The PDK used here is ASAP7 with modified .lib files: the timing, capacitance and power values were changed, while the .lef, .gds and wire RC files are unchanged. All results below are for the modified .lib, and differ from what the original PDK gives.

File: src/rtl/aes_spi_pkg.sv
// Shared definitions for the AES SPI master/slave pair: state encoding,
// frame sizes and counter widths.
package aes_spi_pkg;

  localparam int RX_BITS    = 128;
  localparam int BIT_CNT_W  = 9;
  localparam int DIV_CNT_W  = 8;
  localparam int WAIT_CNT_W = 16;

  typedef logic [2:0] state_t;

  localparam state_t ST_IDLE = 3'd0;
  localparam state_t ST_TX   = 3'd1;
  localparam state_t ST_WAIT = 3'd2;
  localparam state_t ST_RX   = 3'd3;
  localparam state_t ST_DONE = 3'd4;

  // Plaintext followed by the key, sent as one contiguous frame.
  function automatic int frame_tx_bits(input int nk);
    return 128 + 32 * nk;
  endfunction

endpackage

File: src/rtl/aes_spi_master_if.sv
// Four-wire SPI link between the AES SPI master and the AES SPI slave.
interface aes_spi_master_if;
  logic SCLK;
  logic MOSI;
  logic MISO;
  logic CS;

  modport master (output SCLK, output MOSI, output CS, input MISO);
  modport slave  (input SCLK, input MOSI, input CS, output MISO);
endinterface

File: src/rtl/spi_sclk_gen.sv
// Mode-0 serial clock divider: SCLK low for CLK_DIV cycles, then high for
// CLK_DIV cycles, while enabled. The rise/fall strobes mark the clk edges
// that toggle SCLK.
module spi_sclk_gen
  import aes_spi_pkg::*;
#(
  parameter int CLK_DIV = 2
) (
  input  logic clk,
  input  logic rst,
  input  logic en,
  output logic sclk,
  output logic rise,
  output logic fall
);

  logic [DIV_CNT_W-1:0] cnt;
  logic                 last;

  assign last = (cnt == DIV_CNT_W'(CLK_DIV - 1));
  assign rise = en & last & ~sclk;
  assign fall = en & last & sclk;

  // NOTE: non-blocking assignments keep every flop sampling pre-edge values.
  always_ff @(posedge clk or negedge rst) begin
    if (!rst) begin
      cnt  <= '0;
      sclk <= 1'b0;
    end else if (!en) begin
      cnt  <= '0;
      sclk <= 1'b0;
    end else if (last) begin
      cnt  <= '0;
      sclk <= ~sclk;
    end else begin
      cnt <= cnt + 1'b1;
    end
  end

endmodule

File: src/rtl/aes_spi_master.sv
// SPI master that sends one {plaintext, key} frame to the AES slave, waits
// out the encryption time and shifts the 128-bit ciphertext back in.
module aes_spi_master
  import aes_spi_pkg::*;
#(
  parameter int Nk       = 4,
  parameter int Nr       = 10,
  parameter int CLK_DIV  = 2,
  parameter int ENC_WAIT = 16
) (
  input  logic              clk,
  input  logic              rst,
  input  logic              start,
  input  logic [127:0]      plaintext,
  input  logic [32*Nk-1:0]  key,
  output logic              busy,
  output logic              done,
  output logic [127:0]      ciphertext,
  aes_spi_master_if.master  spi
);

  localparam int TX_BITS     = frame_tx_bits(Nk);
  localparam int WAIT_CYCLES = ENC_WAIT * 2 * CLK_DIV;

  // Nr only has to agree with the key length; it drives no logic here.
  generate
    if (!(Nk == 4 || Nk == 6 || Nk == 8) || Nr != Nk + 6 || CLK_DIV < 1) begin : g_param_check
      $error("aes_spi_master: unsupported Nk/Nr/CLK_DIV combination");
    end
  endgenerate

  state_t                 state;
  logic                   launch;
  logic [TX_BITS-1:0]     tx_sr;
  logic [RX_BITS-1:0]     rx_sr;
  logic [BIT_CNT_W-1:0]   bit_cnt;
  logic [WAIT_CNT_W-1:0]  wait_cnt;
  logic                   sclk_en;
  logic                   sclk_rise;
  logic                   sclk_fall;

  assign sclk_en  = (state == ST_TX) || (state == ST_RX);
  assign busy     = (state != ST_IDLE);
  assign spi.CS   = !(state inside {ST_TX, ST_WAIT, ST_RX});
  assign spi.MOSI = (state == ST_TX) & tx_sr[TX_BITS-1];

  spi_sclk_gen #(.CLK_DIV(CLK_DIV)) u_sclk_gen (
    .clk  (clk),
    .rst  (rst),
    .en   (sclk_en),
    .sclk (spi.SCLK),
    .rise (sclk_rise),
    .fall (sclk_fall)
  );

  always_ff @(posedge clk or negedge rst) begin
    if (!rst) begin
      state      <= ST_IDLE;
      launch     <= 1'b0;
      tx_sr      <= '0;
      rx_sr      <= '0;
      bit_cnt    <= '0;
      wait_cnt   <= '0;
      done       <= 1'b0;
      ciphertext <= '0;
    end else begin
      done <= 1'b0;
      case (state)
        // The accepted start only captures the job; TX begins one cycle
        // later, and further starts are ignored meanwhile.
        ST_IDLE: begin
          if (launch) begin
            launch  <= 1'b0;
            bit_cnt <= '0;
            state   <= ST_TX;
          end else if (start) begin
            launch <= 1'b1;
            tx_sr  <= {plaintext, key};
          end
        end
        ST_TX: begin
          if (sclk_fall) begin
            tx_sr <= tx_sr << 1;
            if (bit_cnt == BIT_CNT_W'(TX_BITS - 1)) begin
              bit_cnt  <= '0;
              wait_cnt <= '0;
              state    <= ST_WAIT;
            end else begin
              bit_cnt <= bit_cnt + 1'b1;
            end
          end
        end
        ST_WAIT: begin
          if (wait_cnt == WAIT_CNT_W'(WAIT_CYCLES - 1)) state <= ST_RX;
          else                                         wait_cnt <= wait_cnt + 1'b1;
        end
        ST_RX: begin
          if (sclk_rise) rx_sr <= {rx_sr[RX_BITS-2:0], spi.MISO};
          // Leave only after the last bit period has fully completed.
          if (sclk_fall) begin
            if (bit_cnt == BIT_CNT_W'(RX_BITS - 1)) begin
              bit_cnt    <= '0;
              ciphertext <= rx_sr;
              done       <= 1'b1;
              state      <= ST_DONE;
            end else begin
              bit_cnt <= bit_cnt + 1'b1;
            end
          end
        end
        ST_DONE: state <= ST_IDLE;
        default: state <= ST_IDLE;
      endcase
    end
  end

endmodule

File: src/flat_wrapper.sv
// flat-port wrapper written by rule: the top's interface ports become plain ports
module aes_spi_master_flat import aes_spi_pkg::*;
#(
  parameter int Nk       = 4,
  parameter int Nr       = 10,
  parameter int CLK_DIV  = 2,
  parameter int ENC_WAIT = 16
)
  (clk, rst, start, plaintext, key, busy, done, ciphertext, spi_SCLK, spi_MOSI, spi_CS, spi_MISO);
  aes_spi_master_if spi_i ();
  input  logic clk;
  input  logic rst;
  input  logic start;
  input  logic [127:0] plaintext;
  input  logic [32*Nk-1:0] key;
  output logic busy;
  output logic done;
  output logic [127:0] ciphertext;
  output wire logic [$bits(spi_i.SCLK)-1:0] spi_SCLK;
  output wire logic [$bits(spi_i.MOSI)-1:0] spi_MOSI;
  output wire logic [$bits(spi_i.CS)-1:0] spi_CS;
  input wire logic [$bits(spi_i.MISO)-1:0] spi_MISO;
  assign spi_SCLK = spi_i.SCLK;
  assign spi_MOSI = spi_i.MOSI;
  assign spi_CS = spi_i.CS;
  assign spi_i.MISO = spi_MISO;
  aes_spi_master #(.Nk(Nk), .Nr(Nr), .CLK_DIV(CLK_DIV), .ENC_WAIT(ENC_WAIT)) u_core (.clk(clk), .rst(rst), .start(start), .plaintext(plaintext), .key(key), .busy(busy), .done(done), .ciphertext(ciphertext), .spi(spi_i));
endmodule
File: config.mk
export PLATFORM = asap7
export DESIGN_NAME = aes_spi_master_flat
export DESIGN_NICKNAME = d
export VERILOG_FILES = /design/src/rtl/aes_spi_pkg.sv /design/src/rtl/aes_spi_master_if.sv /design/src/rtl/spi_sclk_gen.sv /design/src/rtl/aes_spi_master.sv /design/src/flat_wrapper.sv
export SDC_FILE = /design/constraint.sdc
export NUM_CORES = 1
export LEC_CHECK = 0
export ABC_CLOCK_PERIOD_IN_PS = 385
export BC_NLDM_LIB_FILES = /design/modified/asap7sc7p5t_AO_RVT_FF_nldm_211120.lib /design/modified/asap7sc7p5t_INVBUF_RVT_FF_nldm_220122.lib /design/modified/asap7sc7p5t_OA_RVT_FF_nldm_211120.lib /design/modified/asap7sc7p5t_SIMPLE_RVT_FF_nldm_211120.lib /design/modified/asap7sc7p5t_SEQ_RVT_FF_nldm_220123.lib
export BUFFER_PORTS_ARGS = -buffer_cell BUFx4_ASAP7_75t_R
export CORE_UTILIZATION = 40
export CORNER = BC
export DETAILED_ROUTE_END_ITERATION = 10
export PLACE_DENSITY_LB_ADDON = 0.1
export REMOVE_ABC_BUFFERS = 1
export SKIP_CTS_REPAIR_TIMING = 1
export SYNTH_ARGS = -nofsm -noshare
export SYNTH_HDL_FRONTEND = slang
export SYNTH_SLANG_ARGS = --single-unit
export TNS_END_PERCENT = 30
File: constraint.sdc
# times in ps, capacitances in fF
create_clock -name clk -period 385 [get_ports clk]
set_clock_uncertainty 15 [all_clocks]
set_input_delay 0 -clock clk [delete_from_list [all_inputs] [get_ports clk]]
set_output_delay 0 -clock clk [all_outputs]
set_load 2 [all_outputs]
File: asap7_excerpts/config.mk
# Excerpt of asap7/config.mk
# A value set with ?= is a default, which the design's own settings replace.
export DONT_USE_CELLS          = *x1p*_ASAP7* *xp*_ASAP7*
export DONT_USE_CELLS          += SDF* ICG*
export IO_PLACER_H             ?= M4
export IO_PLACER_V             ?= M5
export MIN_ROUTING_LAYER       ?= M2
export MIN_CLK_ROUTING_LAYER   ?= M4
export MAX_ROUTING_LAYER       ?= M7
File: asap7_excerpts/tech.lef
# Excerpt of asap7/lef/asap7_tech_1x_201209.lef
LAYER M2
  TYPE ROUTING ;
  DIRECTION HORIZONTAL ;
  WIDTH 0.018 ;
  PITCH 0.045 0.036 ;
END M2
LAYER M3
  TYPE ROUTING ;
  DIRECTION VERTICAL ;
  PITCH 0.036 ;
  WIDTH 0.018 ;
END M3
LAYER M4
  TYPE ROUTING ;
  DIRECTION HORIZONTAL ;
  PITCH 0.048 ;
  WIDTH 0.024 ;
END M4
LAYER M5
  TYPE ROUTING ;
  DIRECTION VERTICAL ;
  PITCH 0.048 ;
  WIDTH 0.024 ;
END M5
LAYER M6
  TYPE ROUTING ;
  DIRECTION HORIZONTAL ;
  PITCH 0.064 ;
  WIDTH 0.032 ;
END M6
LAYER M7
  TYPE ROUTING ;
  DIRECTION VERTICAL ;
  PITCH 0.064 ;
  WIDTH 0.032 ;
  TYPE ROUTING ;
  DIRECTION VERTICAL ;
END M7
# Excerpt of asap7/lef/asap7sc7p5t_28_R_1x_220121a.lef
SITE asap7sc7p5t
  CLASS CORE ;
  SIZE 0.054 BY 0.270 ;
END asap7sc7p5t
File: asap7_excerpts/setRC.tcl
# Excerpt of asap7/setRC.tcl
# kohm/um and fF/um, for estimates until the routed wires are extracted.
set_layer_rc -layer M2 -resistance 4.62311E-02 -capacitance 1.84542E-01
set_layer_rc -layer M3 -resistance 3.63251E-02 -capacitance 1.53955E-01
set_layer_rc -layer M4 -resistance 2.03083E-02 -capacitance 1.89434E-01
set_layer_rc -layer M5 -resistance 1.93005E-02 -capacitance 1.71593E-01
set_layer_rc -layer M6 -resistance 1.18619E-02 -capacitance 1.76146E-01
set_layer_rc -layer M7 -resistance 1.25311E-02 -capacitance 1.47030E-01
set_wire_rc -signal -resistance 3.23151E-02 -capacitance 1.73323E-01
set_wire_rc -clock -resistance 5.13971E-02 -capacitance 1.44549E-01
File: asap7_excerpts/modified/cells.lib
/* modified .lib: these are not the original PDK's values */
/* An excerpt, not the whole library; the values are the modified ones that the flow read. It holds,
   for a selection of cell families, the type with the most instances after synthesis. Some cells of
   the worst setup path after layout are included. Some of that path's arcs have their delay table,
   with only the index points near the path's slews and loads. Where several tables fit an arc's
   edges, the slowest sets its delay; tables that set no delay on this path are left out. Further
   tables are examples, with their first few index points only. All files have the units and
   conditions of the first. Other cells, attributes and tables are omitted. */
/* /design/modified/asap7sc7p5t_AO_RVT_FF_nldm_211120.lib (modified) */
library (asap7sc7p5t_AO_RVT_FF_nldm_211120) {
  delay_model : table_lookup;
  capacitive_load_unit (1,ff);
  leakage_power_unit : "1pW";
  time_unit : "1ps";
  voltage_unit : "1V";
  nom_voltage : 0.77;
  lu_table_template (delay_template_7x7_x1) {
    variable_1 : input_net_transition;
    variable_2 : total_output_net_capacitance;
  }
  power_lut_template (power_template_7x7_x1) {
    variable_1 : input_transition_time;
    variable_2 : total_output_net_capacitance;
  }
  cell (AOI21x1_ASAP7_75t_R) {
    area : 0.11664;
    leakage_power () {
      value : 58.1707;
    }
    pin (Y) {
      direction : output;
      function : "(!A1 * !B) + (!A2 * !B)";
      timing () {
        related_pin : "A1";
        timing_sense : negative_unate;
        timing_type : combinational;
        cell_rise (delay_template_7x7_x1) {
          index_1 ("5, 10, 20");
          index_2 ("0.36, 0.72");
          values ( \
            "6.744, 7.91494", \
            "7.80644, 9.10816", \
            "9.26002, 10.7589" \
          );
        }
      }
      internal_power () {
        related_pin : "B";
        when : "(!A1 * !A2)";
        rise_power (power_template_7x7_x1) {
          index_1 ("5, 10");
          index_2 ("0.36, 0.72, 1.44");
          values ( \
            "0.191632, 0.194453, 0.197386", \
            "0.188407, 0.189972, 0.192734" \
          );
        }
      }
    }
    pin (A1) {
      direction : input;
      capacitance : 1.27698;
      rise_capacitance : 1.25998;
      fall_capacitance : 1.27698;
    }
    pin (A2) {
      direction : input;
      capacitance : 1.12246;
      rise_capacitance : 1.12151;
      fall_capacitance : 1.12246;
    }
    pin (B) {
      direction : input;
      capacitance : 1.27887;
      rise_capacitance : 1.27887;
      fall_capacitance : 1.2763;
    }
  }
}
/* /design/modified/asap7sc7p5t_INVBUF_RVT_FF_nldm_220122.lib (modified) */
library (asap7sc7p5t_INVBUF_RVT_FF_nldm_211120) {
  lu_table_template (delay_template_7x7_x1) {
    variable_1 : input_net_transition;
    variable_2 : total_output_net_capacitance;
  }
  cell (BUFx2_ASAP7_75t_R) {
    area : 0.0729;
    leakage_power () {
      value : 34.7914;
    }
    pin (Y) {
      direction : output;
      function : "A";
    }
    pin (A) {
      direction : input;
      capacitance : 0.582812;
      rise_capacitance : 0.582812;
      fall_capacitance : 0.582473;
    }
  }
  cell (BUFx3_ASAP7_75t_R) {
    area : 0.08748;
    pin (Y) {
      direction : output;
      function : "A";
      timing () {
        related_pin : "A";
        timing_sense : positive_unate;
        timing_type : combinational;
        cell_rise (delay_template_7x7_x1) {
          index_1 ("20, 40");
          index_2 ("1.44, 2.88");
          values ( \
            "17.8828, 19.7693", \
            "21.9186, 23.8752" \
          );
        }
      }
    }
    pin (A) {
      direction : input;
      capacitance : 0.700448;
      rise_capacitance : 0.7003;
      fall_capacitance : 0.700448;
    }
  }
  cell (INVx1_ASAP7_75t_R) {
    area : 0.04374;
    leakage_power () {
      value : 24.4622;
    }
    pin (Y) {
      direction : output;
      function : "!A";
      timing () {
        related_pin : "A";
        timing_sense : negative_unate;
        timing_type : combinational;
        cell_fall (delay_template_7x7_x1) {
          index_1 ("5, 10, 20");
          index_2 ("1.44, 2.88");
          values ( \
            "9.75955, 14.8859", \
            "12.1432, 17.3956", \
            "15.5451, 21.9691" \
          );
        }
      }
    }
    pin (A) {
      direction : input;
      capacitance : 0.827296;
      rise_capacitance : 0.82725;
      fall_capacitance : 0.827296;
    }
  }
}
/* /design/modified/asap7sc7p5t_OA_RVT_FF_nldm_211120.lib (modified) */
library (asap7sc7p5t_OA_RVT_FF_nldm_211120) {
  lu_table_template (delay_template_7x7_x1) {
    variable_1 : input_net_transition;
    variable_2 : total_output_net_capacitance;
  }
  power_lut_template (power_template_7x7_x1) {
    variable_1 : input_transition_time;
    variable_2 : total_output_net_capacitance;
  }
  cell (OA21x2_ASAP7_75t_R) {
    area : 0.10206;
    pin (Y) {
      direction : output;
      function : "(A1 * B) + (A2 * B)";
      timing () {
        related_pin : "B";
        timing_sense : positive_unate;
        timing_type : combinational;
        when : "(A1 * !A2)";
        cell_rise (delay_template_7x7_x1) {
          index_1 ("5, 10, 20");
          index_2 ("1.44, 2.88, 5.76");
          values ( \
            "19.7891, 22.9012, 28.2432", \
            "20.9092, 24.0194, 29.3617", \
            "23.0966, 26.2023, 31.549" \
          );
        }
      }
    }
    pin (A1) {
      direction : input;
      capacitance : 0.828598;
      rise_capacitance : 0.817561;
      fall_capacitance : 0.828598;
    }
    pin (A2) {
      direction : input;
      capacitance : 0.868977;
      rise_capacitance : 0.868977;
      fall_capacitance : 0.868884;
    }
    pin (B) {
      direction : input;
      capacitance : 0.85267;
      rise_capacitance : 0.85267;
      fall_capacitance : 0.843198;
    }
  }
  cell (OAI21x1_ASAP7_75t_R) {
    area : 0.11664;
    leakage_power () {
      value : 52.1975;
    }
    pin (Y) {
      direction : output;
      function : "(!A1 * !A2) + (!B)";
      internal_power () {
        related_pin : "B";
        when : "(!A1 * A2)";
        rise_power (power_template_7x7_x1) {
          index_1 ("5, 10, 20");
          index_2 ("0.72, 1.44, 2.88");
          values ( \
            "0.354181, 0.36103, 0.370555", \
            "0.345977, 0.350109, 0.358841", \
            "0.346075, 0.349211, 0.352478" \
          );
        }
      }
    }
    pin (A1) {
      direction : input;
      capacitance : 1.66054;
      rise_capacitance : 1.66054;
      fall_capacitance : 1.64139;
    }
    pin (A2) {
      direction : input;
      capacitance : 1.44575;
      rise_capacitance : 1.444;
      fall_capacitance : 1.44575;
    }
    pin (B) {
      direction : input;
      capacitance : 1.84771;
      rise_capacitance : 1.84688;
      fall_capacitance : 1.84771;
    }
  }
}
/* /design/modified/asap7sc7p5t_SIMPLE_RVT_FF_nldm_211120.lib (modified) */
library (asap7sc7p5t_SIMPLE_RVT_FF_nldm_250407) {
  lu_table_template (delay_template_7x7) {
    variable_1 : input_net_transition;
    variable_2 : total_output_net_capacitance;
  }
  cell (AND2x2_ASAP7_75t_R) {
    area : 0.08748;
    cell_leakage_power : 79.5089;
    leakage_power () {
      value : 79.5089;
    }
    pin (Y) {
      direction : output;
      function : "(A * B)";
      timing () {
        related_pin : "A";
        timing_sense : positive_unate;
        timing_type : combinational;
        cell_rise (delay_template_7x7) {
          index_1 ("5, 10, 20");
          index_2 ("1.44, 2.88, 5.76");
          values ( \
            "15.3928, 18.0285, 22.5751", \
            "16.4202, 19.0534, 23.594", \
            "18.2538, 20.901, 25.455" \
          );
        }
      }
    }
    pin (A) {
      direction : input;
      capacitance : 0.780427;
      rise_capacitance : 0.780427;
      fall_capacitance : 0.764846;
    }
    pin (B) {
      direction : input;
      capacitance : 0.796275;
      rise_capacitance : 0.795072;
      fall_capacitance : 0.796275;
    }
  }
  cell (NAND2x1_ASAP7_75t_R) {
    area : 0.08748;
    cell_leakage_power : 51.116;
    leakage_power () {
      value : 51.116;
    }
    pin (Y) {
      direction : output;
      function : "(!A) + (!B)";
      timing () {
        related_pin : "B";
        timing_sense : negative_unate;
        timing_type : combinational;
        cell_rise (delay_template_7x7) {
          index_1 ("20, 40, 80, 160");
          index_2 ("0.72, 1.44, 2.88");
          values ( \
            "14.0647, 17.976, 24.1707", \
            "18.6616, 23.786, 31.9185", \
            "25.5494, 32.2969, 42.9579", \
            "36.1938, 44.8749, 59.0727" \
          );
        }
      }
    }
    pin (A) {
      direction : input;
      capacitance : 1.49978;
      rise_capacitance : 1.49978;
      fall_capacitance : 1.45298;
    }
    pin (B) {
      direction : input;
      capacitance : 1.50196;
      rise_capacitance : 1.49973;
      fall_capacitance : 1.50196;
    }
  }
  cell (NOR2x1_ASAP7_75t_R) {
    area : 0.08748;
    cell_leakage_power : 29.3587;
    leakage_power () {
      value : 29.3587;
    }
    pin (Y) {
      direction : output;
      function : "(!A * !B)";
      timing () {
        related_pin : "A";
        timing_sense : negative_unate;
        timing_type : combinational;
        cell_rise (delay_template_7x7) {
          index_1 ("5, 10, 20");
          index_2 ("0.72, 1.44");
          values ( \
            "6.17799, 7.89804", \
            "7.28769, 9.06264", \
            "8.71734, 10.8336" \
          );
        }
      }
    }
    pin (A) {
      direction : input;
      capacitance : 1.19838;
      rise_capacitance : 1.15803;
      fall_capacitance : 1.19838;
    }
    pin (B) {
      direction : input;
      capacitance : 1.21461;
      rise_capacitance : 1.21461;
      fall_capacitance : 1.21245;
    }
  }
  cell (OR3x1_ASAP7_75t_R) {
    area : 0.08748;
    cell_leakage_power : 33.4911;
    leakage_power () {
      value : 33.4911;
    }
    pin (Y) {
      direction : output;
      function : "(A) + (B) + (C)";
    }
    pin (A) {
      direction : input;
      capacitance : 0.634084;
      rise_capacitance : 0.634084;
      fall_capacitance : 0.632893;
    }
    pin (B) {
      direction : input;
      capacitance : 0.594791;
      rise_capacitance : 0.583416;
      fall_capacitance : 0.594791;
    }
    pin (C) {
      direction : input;
      capacitance : 0.62688;
      rise_capacitance : 0.614168;
      fall_capacitance : 0.62688;
    }
  }
  cell (OR3x4_ASAP7_75t_R) {
    area : 0.13122;
    pin (Y) {
      direction : output;
      function : "(A) + (B) + (C)";
      timing () {
        related_pin : "B";
        timing_sense : positive_unate;
        timing_type : combinational;
        cell_fall (delay_template_7x7) {
          index_1 ("5, 10, 20");
          index_2 ("11.52, 23.04, 46.08");
          values ( \
            "67.0956, 81.1035, 105.084", \
            "68.8283, 82.8195, 106.805", \
            "72.3667, 86.3789, 110.398" \
          );
        }
      }
    }
    pin (A) {
      direction : input;
      capacitance : 0.634814;
      rise_capacitance : 0.634814;
      fall_capacitance : 0.633929;
    }
    pin (B) {
      direction : input;
      capacitance : 0.594911;
      rise_capacitance : 0.583292;
      fall_capacitance : 0.594911;
    }
    pin (C) {
      direction : input;
      capacitance : 0.623006;
      rise_capacitance : 0.610775;
      fall_capacitance : 0.623006;
    }
  }
  cell (TIEHIx1_ASAP7_75t_R) {
    area : 0.04374;
    cell_leakage_power : 0.510259;
    leakage_power () {
      value : 0.510259;
    }
    pin (H) {
      direction : output;
      function : "1";
    }
  }
  cell (XNOR2x2_ASAP7_75t_R) {
    area : 0.16038;
    cell_leakage_power : 80.2698;
    leakage_power () {
      value : 80.2698;
    }
    pin (Y) {
      direction : output;
      function : "(A * B) + (!A * !B)";
      timing () {
        related_pin : "A";
        timing_sense : non_unate;
        timing_type : combinational;
        cell_rise (delay_template_7x7) {
          index_1 ("5, 10");
          index_2 ("1.44, 2.88");
          values ( \
            "22.6015, 25.0729", \
            "23.8609, 26.3382" \
          );
        }
      }
    }
    pin (A) {
      direction : input;
      capacitance : 1.32033;
      rise_capacitance : 1.31251;
      fall_capacitance : 1.32033;
    }
    pin (B) {
      direction : input;
      capacitance : 1.23749;
      rise_capacitance : 1.23749;
      fall_capacitance : 1.12022;
    }
  }
}
/* /design/modified/asap7sc7p5t_SEQ_RVT_FF_nldm_220123.lib (modified) */
library (asap7sc7p5t_SEQ_RVT_FF_nldm_220123) {
  lu_table_template (delay_template_7x7) {
    variable_1 : input_net_transition;
    variable_2 : total_output_net_capacitance;
  }
  power_lut_template (passive_power_template_7x1) {
    variable_1 : input_transition_time;
  }
  cell (DFFASRHQNx1_ASAP7_75t_R) {
    area : 0.37908;
    leakage_power () {
      value : 112.496;
    }
    pin (QN) {
      direction : output;
      function : "IQN";
      timing () {
        related_pin : "CLK";
        timing_sense : non_unate;
        timing_type : rising_edge;
        cell_rise (delay_template_7x7) {
          index_1 ("10, 20");
          index_2 ("1.44, 2.88, 5.76");
          values ( \
            "53.3413, 60.7484, 73.0369", \
            "56.7807, 64.1872, 76.4795" \
          );
        }
      }
    }
    pin (CLK) {
      direction : input;
      capacitance : 0.744665;
      rise_capacitance : 0.744665;
      fall_capacitance : 0.744378;
      internal_power () {
        when : "(!D * !RESETN * !SETN * !QN)";
        rise_power (passive_power_template_7x1) {
          index_1 ("5, 10");
          values ( \
            "0.210735, 0.207686" \
          );
        }
      }
    }
    pin (D) {
      direction : input;
      capacitance : 0.922675;
      rise_capacitance : 0.922675;
      fall_capacitance : 0.918356;
    }
    pin (RESETN) {
      direction : input;
      capacitance : 1.18831;
      rise_capacitance : 1.18831;
      fall_capacitance : 1.18445;
    }
    pin (SETN) {
      direction : input;
      capacitance : 1.7234;
      rise_capacitance : 1.71992;
      fall_capacitance : 1.7234;
    }
    ff (IQN,IQNN) {
      clear : "!SETN";
      clocked_on : "CLK";
      next_state : "!D";
      preset : "!RESETN";
    }
  }
}
Results with the modified .lib:
Word-level counts from Yosys, hierarchy flattened:

Cells that the tools add are included.

* flip-flop bits (word level): 551
* word-level logic and storage cells: 79

* add/subtract/negate cells: 3
* equality and inequality tests: 17
* multiplexer cells: 30
* bitwise logic cells: 5
* reduce and logical (&&, ||, !) cells: 14

Operators by type and width (count)
* 256-bit 2-to-1 mux: 3
* 256-bit case mux with 2 select lines: 1
* 16-bit 2-to-1 mux: 3
* 9-bit 2-to-1 mux: 5
* 16-bit case mux with 2 select lines: 1
* 9-bit case mux with 3 select lines: 1
* 3-bit 2-to-1 mux: 6
* 16-bit by 1-bit adder with 16-bit output (second input constant): 1
* 16-bit by 6-bit equality test with 1-bit output (second input constant): 1
* 8-bit 2-to-1 mux: 2
* 2-bit != test (second input constant): 6
* 3-bit case mux with 4 select lines: 1
* 4-bit AND reduction: 3
* 9-bit by 1-bit adder with 9-bit output (second input constant): 1
* 9-bit by 7-bit equality test with 1-bit output (second input constant): 1
* 9-bit by 8-bit equality test with 1-bit output (second input constant): 1
* 3-bit nonzero test: 3
* 8-bit by 1-bit adder with 8-bit output (second input constant): 1
* 8-bit by 1-bit equality test with 1-bit output (second input constant): 1
* 2-bit by 1-bit != test with 1-bit output (second input constant): 4
* 1-bit 2-to-1 mux: 7
* 3-bit by 2-bit equality test with 1-bit output (second input constant): 2
* 6-bit AND reduction: 1
* 1-bit AND: 4
* other kinds (8): 9

Longest topological paths before layout:

* depth in word-level cells: 6
* mapped depth: 9

Modules after synthesis:

From an unflattened synthesis, not the netlist that was laid out.

* cell total of the unflattened synthesis: 2363
* area total of the unflattened synthesis: 381.005 µm²

Modules (own cells, without submodules)
* aes_spi_master: instances 1, cells an instance 2311, area an instance 373.438 µm², seq. area each 205.461 µm²
* spi_sclk_gen: instances 1, cells an instance 52, area an instance 7.567 µm², seq. area each 3.412 µm²

Worst setup path after synthesis:

No wires, ideal clock.

* kind: reg2reg
* start: register u_core.bit_cnt[1]
* end: register u_core.ciphertext[118]
* setup time: 19.8 ps
* arrival time: 333.1 ps
* required time: 350.2 ps
* path slack: 17.1 ps
* stages on the path, launching flop included: 8
* clock period less this slack: 367.9 ps
* cells stage by stage: DFFASRHQNx1 > OR4x2 > OR4x1 > OR5x1 > BUFx3 > BUFx3 > AND2x2 > AOI21x1

* cells in the longest elaborated chain, start to end: 2

RTL lines
* from (decl): line aes_spi_master.sv:36 `logic [BIT_CNT_W-1:0] bit_cnt;`
* from (signal assigned): line aes_spi_master.sv:89 `bit_cnt <= bit_cnt + 1'b1;`
* from (signal assigned): line aes_spi_master.sv:107 `bit_cnt <= bit_cnt + 1'b1;`
* 9-bit by 7-bit equality test with 1-bit output: line aes_spi_master.sv:101 `if (bit_cnt == BIT_CNT_W'(RX_BITS - 1)) begin`
* 3-bit AND reduction (no line)
* to (signal assigned): line aes_spi_master.sv:103 `ciphertext <= rx_sr;`
* to (decl): line aes_spi_master.sv:18 `output logic [127:0] ciphertext,`

Every way passes these cells.
A chain may end at the register's enable or synchronous reset.

Worst setup path after layout:

* start: register u_core.state[2]
* end: register u_core.tx_sr[210]

* cells in the longest elaborated chain, start to end: 6
* elaborated cells between the ends (all ways): 12

RTL lines
* from (decl): line aes_spi_master.sv:32 `state_t state;`
* from (signal assigned): line aes_spi_master.sv:58 `state <= ST_IDLE;`
* from (signal assigned): line aes_spi_master.sv:75 `state <= ST_TX;`
* from (signal assigned): line aes_spi_master.sv:87 `state <= ST_WAIT;`
* 3-bit by 1-bit equality test with 1-bit output / 3-bit by 2-bit equality test with 1-bit output (equally long branches): line aes_spi_master.sv:42, aes_spi_master.sv:68
* 1-bit logical OR: line aes_spi_master.sv:42 `assign sclk_en = (state == ST_TX) || (state == ST_RX);`
* 1-bit AND (2 in a row): line spi_sclk_gen.sv:22 `assign fall = en & last & sclk;`
* 2-bit by 1-bit != test with 1-bit output (no line)
* 4-bit AND reduction (no line)
* to (signal assigned): line aes_spi_master.sv:78 `tx_sr <= {plaintext, key};`
* to (signal assigned): line aes_spi_master.sv:83 `tx_sr <= tx_sr << 1;`
* to (decl): line aes_spi_master.sv:34 `logic [TX_BITS-1:0] tx_sr;`

Several ways; a longest one is shown, not always the timed one.

The excerpt's cells in the synthesized netlist:

Cells by type
* DFFASRHQNx1: count 551, area 208.873 µm²
* OR3x1: count 273, area 23.882 µm²
* NAND2x1: count 269, area 23.532 µm²
* OAI21x1: count 266, area 31.026 µm²
* OA21x2: count 265, area 27.046 µm²
* AND2x2: count 265, area 23.182 µm²
* AOI21x1: count 260, area 30.326 µm²
* BUFx2: count 187, area 13.632 µm²
* INVx1: count 159, area 6.955 µm²
* BUFx3: count 15, area 1.312 µm²
* NOR2x1: count 9, area 0.787 µm²
* XNOR2x2: count 2, area 0.321 µm²
* TIEHIx1: count 1, area 0.044 µm²
* other types (22): count 117, area 13.399 µm²
* all cells: count 2639, area 404.318 µm²

Slew, load and delay along the final worst setup path:

Extracted parasitics: loads include the wires, and delays are computed at the effective capacitance, not at the whole load.

* kind: reg2reg
* clock arrival at the launching flip-flop: 82.3 ps

Arcs
* DFFASRHQNx1: pins CLK to QN, transitions rise to rise, wire delay to the input 0.0 ps, slew at the input 17.4 ps, output load 2.28 fF, arc delay 60.1 ps, arrival at the output 142.4 ps
* BUFx3: pins A to Y, transitions rise to rise, wire delay to the input 0.1 ps, slew at the input 30.4 ps, output load 1.04 fF, arc delay 19.4 ps, arrival at the output 162.0 ps
* INVx1: pins A to Y, transitions rise to fall, wire delay to the input 0.1 ps, slew at the input 7.1 ps, output load 1.51 fF, arc delay 11.0 ps, arrival at the output 173.0 ps
* OR3x4: pins B to Y, transitions fall to fall, wire delay to the input 0.1 ps, slew at the input 14.6 ps, output load 20.55 fF, arc delay 77.1 ps, arrival at the output 250.2 ps
* BUFx6f: pins A to Y, transitions fall to fall, wire delay to the input 0.8 ps, slew at the input 67.3 ps, output load 15.63 fF, arc delay 34.5 ps, arrival at the output 285.6 ps
* BUFx6f: pins A to Y, transitions fall to fall, wire delay to the input 3.2 ps, slew at the input 24.6 ps, output load 37.34 fF, arc delay 29.0 ps, arrival at the output 317.8 ps
* NAND2x1: pins B to Y, transitions fall to rise, wire delay to the input 14.1 ps, slew at the input 61.7 ps, output load 0.64 fF, arc delay 21.7 ps, arrival at the output 353.6 ps
* BUFx2: pins A to Y, transitions rise to rise, wire delay to the input 0.0 ps, slew at the input 23.5 ps, output load 1.03 fF, arc delay 19.3 ps, arrival at the output 373.0 ps
* OA21x2: pins B to Y, transitions rise to rise, wire delay to the input 0.1 ps, slew at the input 7.7 ps, output load 0.73 fF, arc delay 18.9 ps, arrival at the output 391.9 ps
* BUFx2: pins A to Y, transitions rise to rise, wire delay to the input 0.1 ps, slew at the input 9.9 ps, output load 1.65 fF, arc delay 16.5 ps, arrival at the output 408.5 ps
* OAI21x1: pins A2 to Y, transitions rise to fall, wire delay to the input 0.2 ps, slew at the input 9.3 ps, output load 0.76 fF, arc delay 8.5 ps, arrival at the output 417.3 ps
* BUFx2: pins A to Y, transitions fall to fall, wire delay to the input 0.1 ps, slew at the input 14.9 ps, output load 1.02 fF, arc delay 18.0 ps, arrival at the output 435.3 ps

* arrival time: 435.4 ps
* required time: 444.7 ps
* path slack: 9.3 ps

Results with the modified .lib:
==> out/results.ini <==
[global_routing]
grt_pass1_vias = 25800
track_usage_pct = 9.51
overflow = 0
grt_max_degree = 107
grt_pass1_wl_um = 14300

[synthesis]
async_flop_share_pct = 100
synthDistinctLibCells = 35
ys_seq_elements = 551
yosys_warnings = 1
synthTopCellsByArea = DFFASRHQNx1 52%, OAI21x1 7.7%, AOI21x1 7.5%
synthTopCellsByCount = 551 x DFFASRHQNx1, 273 x OR3x1, 269 x NAND2x1, 266 x OAI21x1
synthesis.area_um2 = 404
yosysMostFrequentCell = DFFASRHQNx1
syn-mean-instance-area_um2 = 0.153
yosys.area.top_type = DFFASRHQNx1
seq_area_frac_synth_pct = 51.7
synthFlopType = DFFASRHQNx1
synth_top_area_share_pct = 51.7
synthCells = 2639

[sta]
rsz0062_at_grt = no
fin_ws_ps = 9.35
maxSlewViolCount = 0
setup_viol = 0
slew_headroom_pct = 29.9
tns_ps = 0
max_freq_ghz = 2.66
finalHoldViolCount = 159
min_period_ps = 376
hold_ws_ps = -55.4
tightest_slew_ps = 224
fin_crit_sh_pct = 97.6

[critical_path]
ff2ff_path_depth = 11
path_class = register to register
cp-startpoint = u_core.state[2]
crit_end = u_core.tx_sr[210]
r2r_end = u_core.tx_sr[210]
crit_required_ps = 445
startpoint_type = register
cp.arrival_ps = 435
cp_max_fo = 28
endpoint_kind = register
rrSetupSlack_ps = 9
rr_startpoint = u_core.state[2]

[floorplanning]
dieWidth_um = 33.8
io_pins = 393
die_y_um = 33.8
fp-row-count = 117
die-area_um2 = 1140
core_um2 = 1000
initial_utilization_pct = 40.3

[cells_and_area]
drive_gt1_share_pct = 44.6
multi_input_area_um2 = 172
nFillCells = 5277
final_area_um2 = 548
areaGrowthSynthToFinish_pct = 35.5
diodes = 0
nNetsFinal = 4591
final_core_util_pct = 54.6
seqCellArea_um2 = 209

[placement]
gp_congestion = 0.555
post-place-ws_ps = 12.1
placed_area_um2 = 474
io_buffer_count = 392
hpwlAfterDp_um = 6390

[clock_tree]
cts_tree = done
cts_made_buffers = 36
cts_root_buf = BUFx8
clock-sinks = 551
cts_buffer_depth = 3
htreeDepth = 2
clk_latency_ps = 92
clk_pin_slew_worst_paths_ps = 19

[routing]
num_vias = 31300
routedWlPerCell_um = 2.11
viasPerCell = 6.72
ant_nets = 0
wirelength_um = 9810
drtIter0Drc = 827
drcViolationCount = 0
dr.pass1.iters = 4

[job]
maxCapViolCount = 0

[outcome]
outcome = finished, violations left
violations = hold timing

[pwr]
vdd_drop_max_uv = 6810
power_density_nw_per_um2 = 16100
static-leakage-power_nw = 163

[worst_hold_path]
hp-class = primary input to register

-- cell type report --
class / instances / area share, %
repair buffers: 1321 / 20.6
multi-input cells: 1710 / 31.3
clock buffers: 45 / 2.20
well taps: 293 / 1.56
clock inverters: 19 / 0.463
inverters: 160 / 1.30
tie cells: 551 / 4.40
flip-flops and latches: 551 / 38.1
-- registers in the layout, indices dropped and copies added (netlist names) --
name and count:
u_core.tx_sr 256, u_core.ciphertext 128, u_core.rx_sr 128, u_core.wait_cnt 16
u_core.bit_cnt 9, u_core.u_sclk_gen.cnt 8, u_core.state 3, u_core.done 1
u_core.launch 1, u_core.u_sclk_gen.sclk 1
-- per-stage QoR --
| stage | cells | power [mW] |
|---|---|---|
| final | 4650 | 8.83 |
| after global placement | 3782 | 6.56 |
| after floorplan | 2972 | 5.38 |
| after CTS | 3846 | 8.18 |
| after detailed placement | 3782 | 6.61 |
| after global routing | 4650 | 9.19 |
-- critical path: stages (launching register included) --
cell and delay (ps):
DFFASRHQNx1 60, BUFx3 19, INVx1 11, OR3x4 77
BUFx6f 35, BUFx6f 29, NAND2x1 22, BUFx2 19
OA21x2 19, BUFx2 17, OAI21x1 9, BUFx2 18
-- cell families (layout without fill, tap and decap cells) --
family	after synthesis	after routing	synth area share, %
AND/OR/NAND/NOR	879	879	19.2
AO/OA/AOI/OAI	827	827	23.0
flip-flops	551	551	51.7
buffers and inverters	377	1545	5.96
XOR/XNOR	4	4	0.159
other	1	551	0.0108
-- routing by layer --
layer	wire (um)	global-route usage (%)	part of all wire [%]	vias up
M1	-	-	-	11600
M3	4740	18.1	48	1635
M5	298	2.00	3.0	0
M4	805	2.04	8.2	268
M7	0	0	0	-
M2	3960	24.7	40	17700
M6	0	0	0	0
-- how the worst min path moves through the flow --
stage | end | startpoint | cells past startpoint | slack [ps]
3_3_place_gp | u_core.tx_sr[3] | rst | 1 | -8
6_report | u_core.tx_sr[185] | plaintext[57] | 4 | -55
5_1_grt | u_core.tx_sr[169] | plaintext[41] | 4 | -59
3_5_place_dp | u_core.tx_sr[2] | rst | 1 | -9
4_1_cts | u_core.tx_sr[2] | rst | 1 | -106
2_1_floorplan | u_core.bit_cnt[0] | rst | 0 | -36
-- where the power goes --
part	switching (mW)	internal, mW	total, mW
Clock	1.06	0.505	1.57
Combinational	2.83	1.80	4.63
Sequential	0.722	1.91	2.63
-- cells in the final DEF (no fill, tap or decap), types with 8 or more instances in the layout --
master	n
BUFx5	8
INVx1	157
NOR2x1	8
DFFASRHQNx1	551
TIEHIx1	551
BUFx4	391
OR4x1	12
OA21x2	265
BUFx16f	32
AO21x1	16
NAND2x1	269
OAI21x1	266
AOI21x1	260
BUFx2	775
BUFx3	106
AND2x2	264
OR3x1	272
BUFx6f	45
AND3x1	20
(Power assumes the default switching activity.)
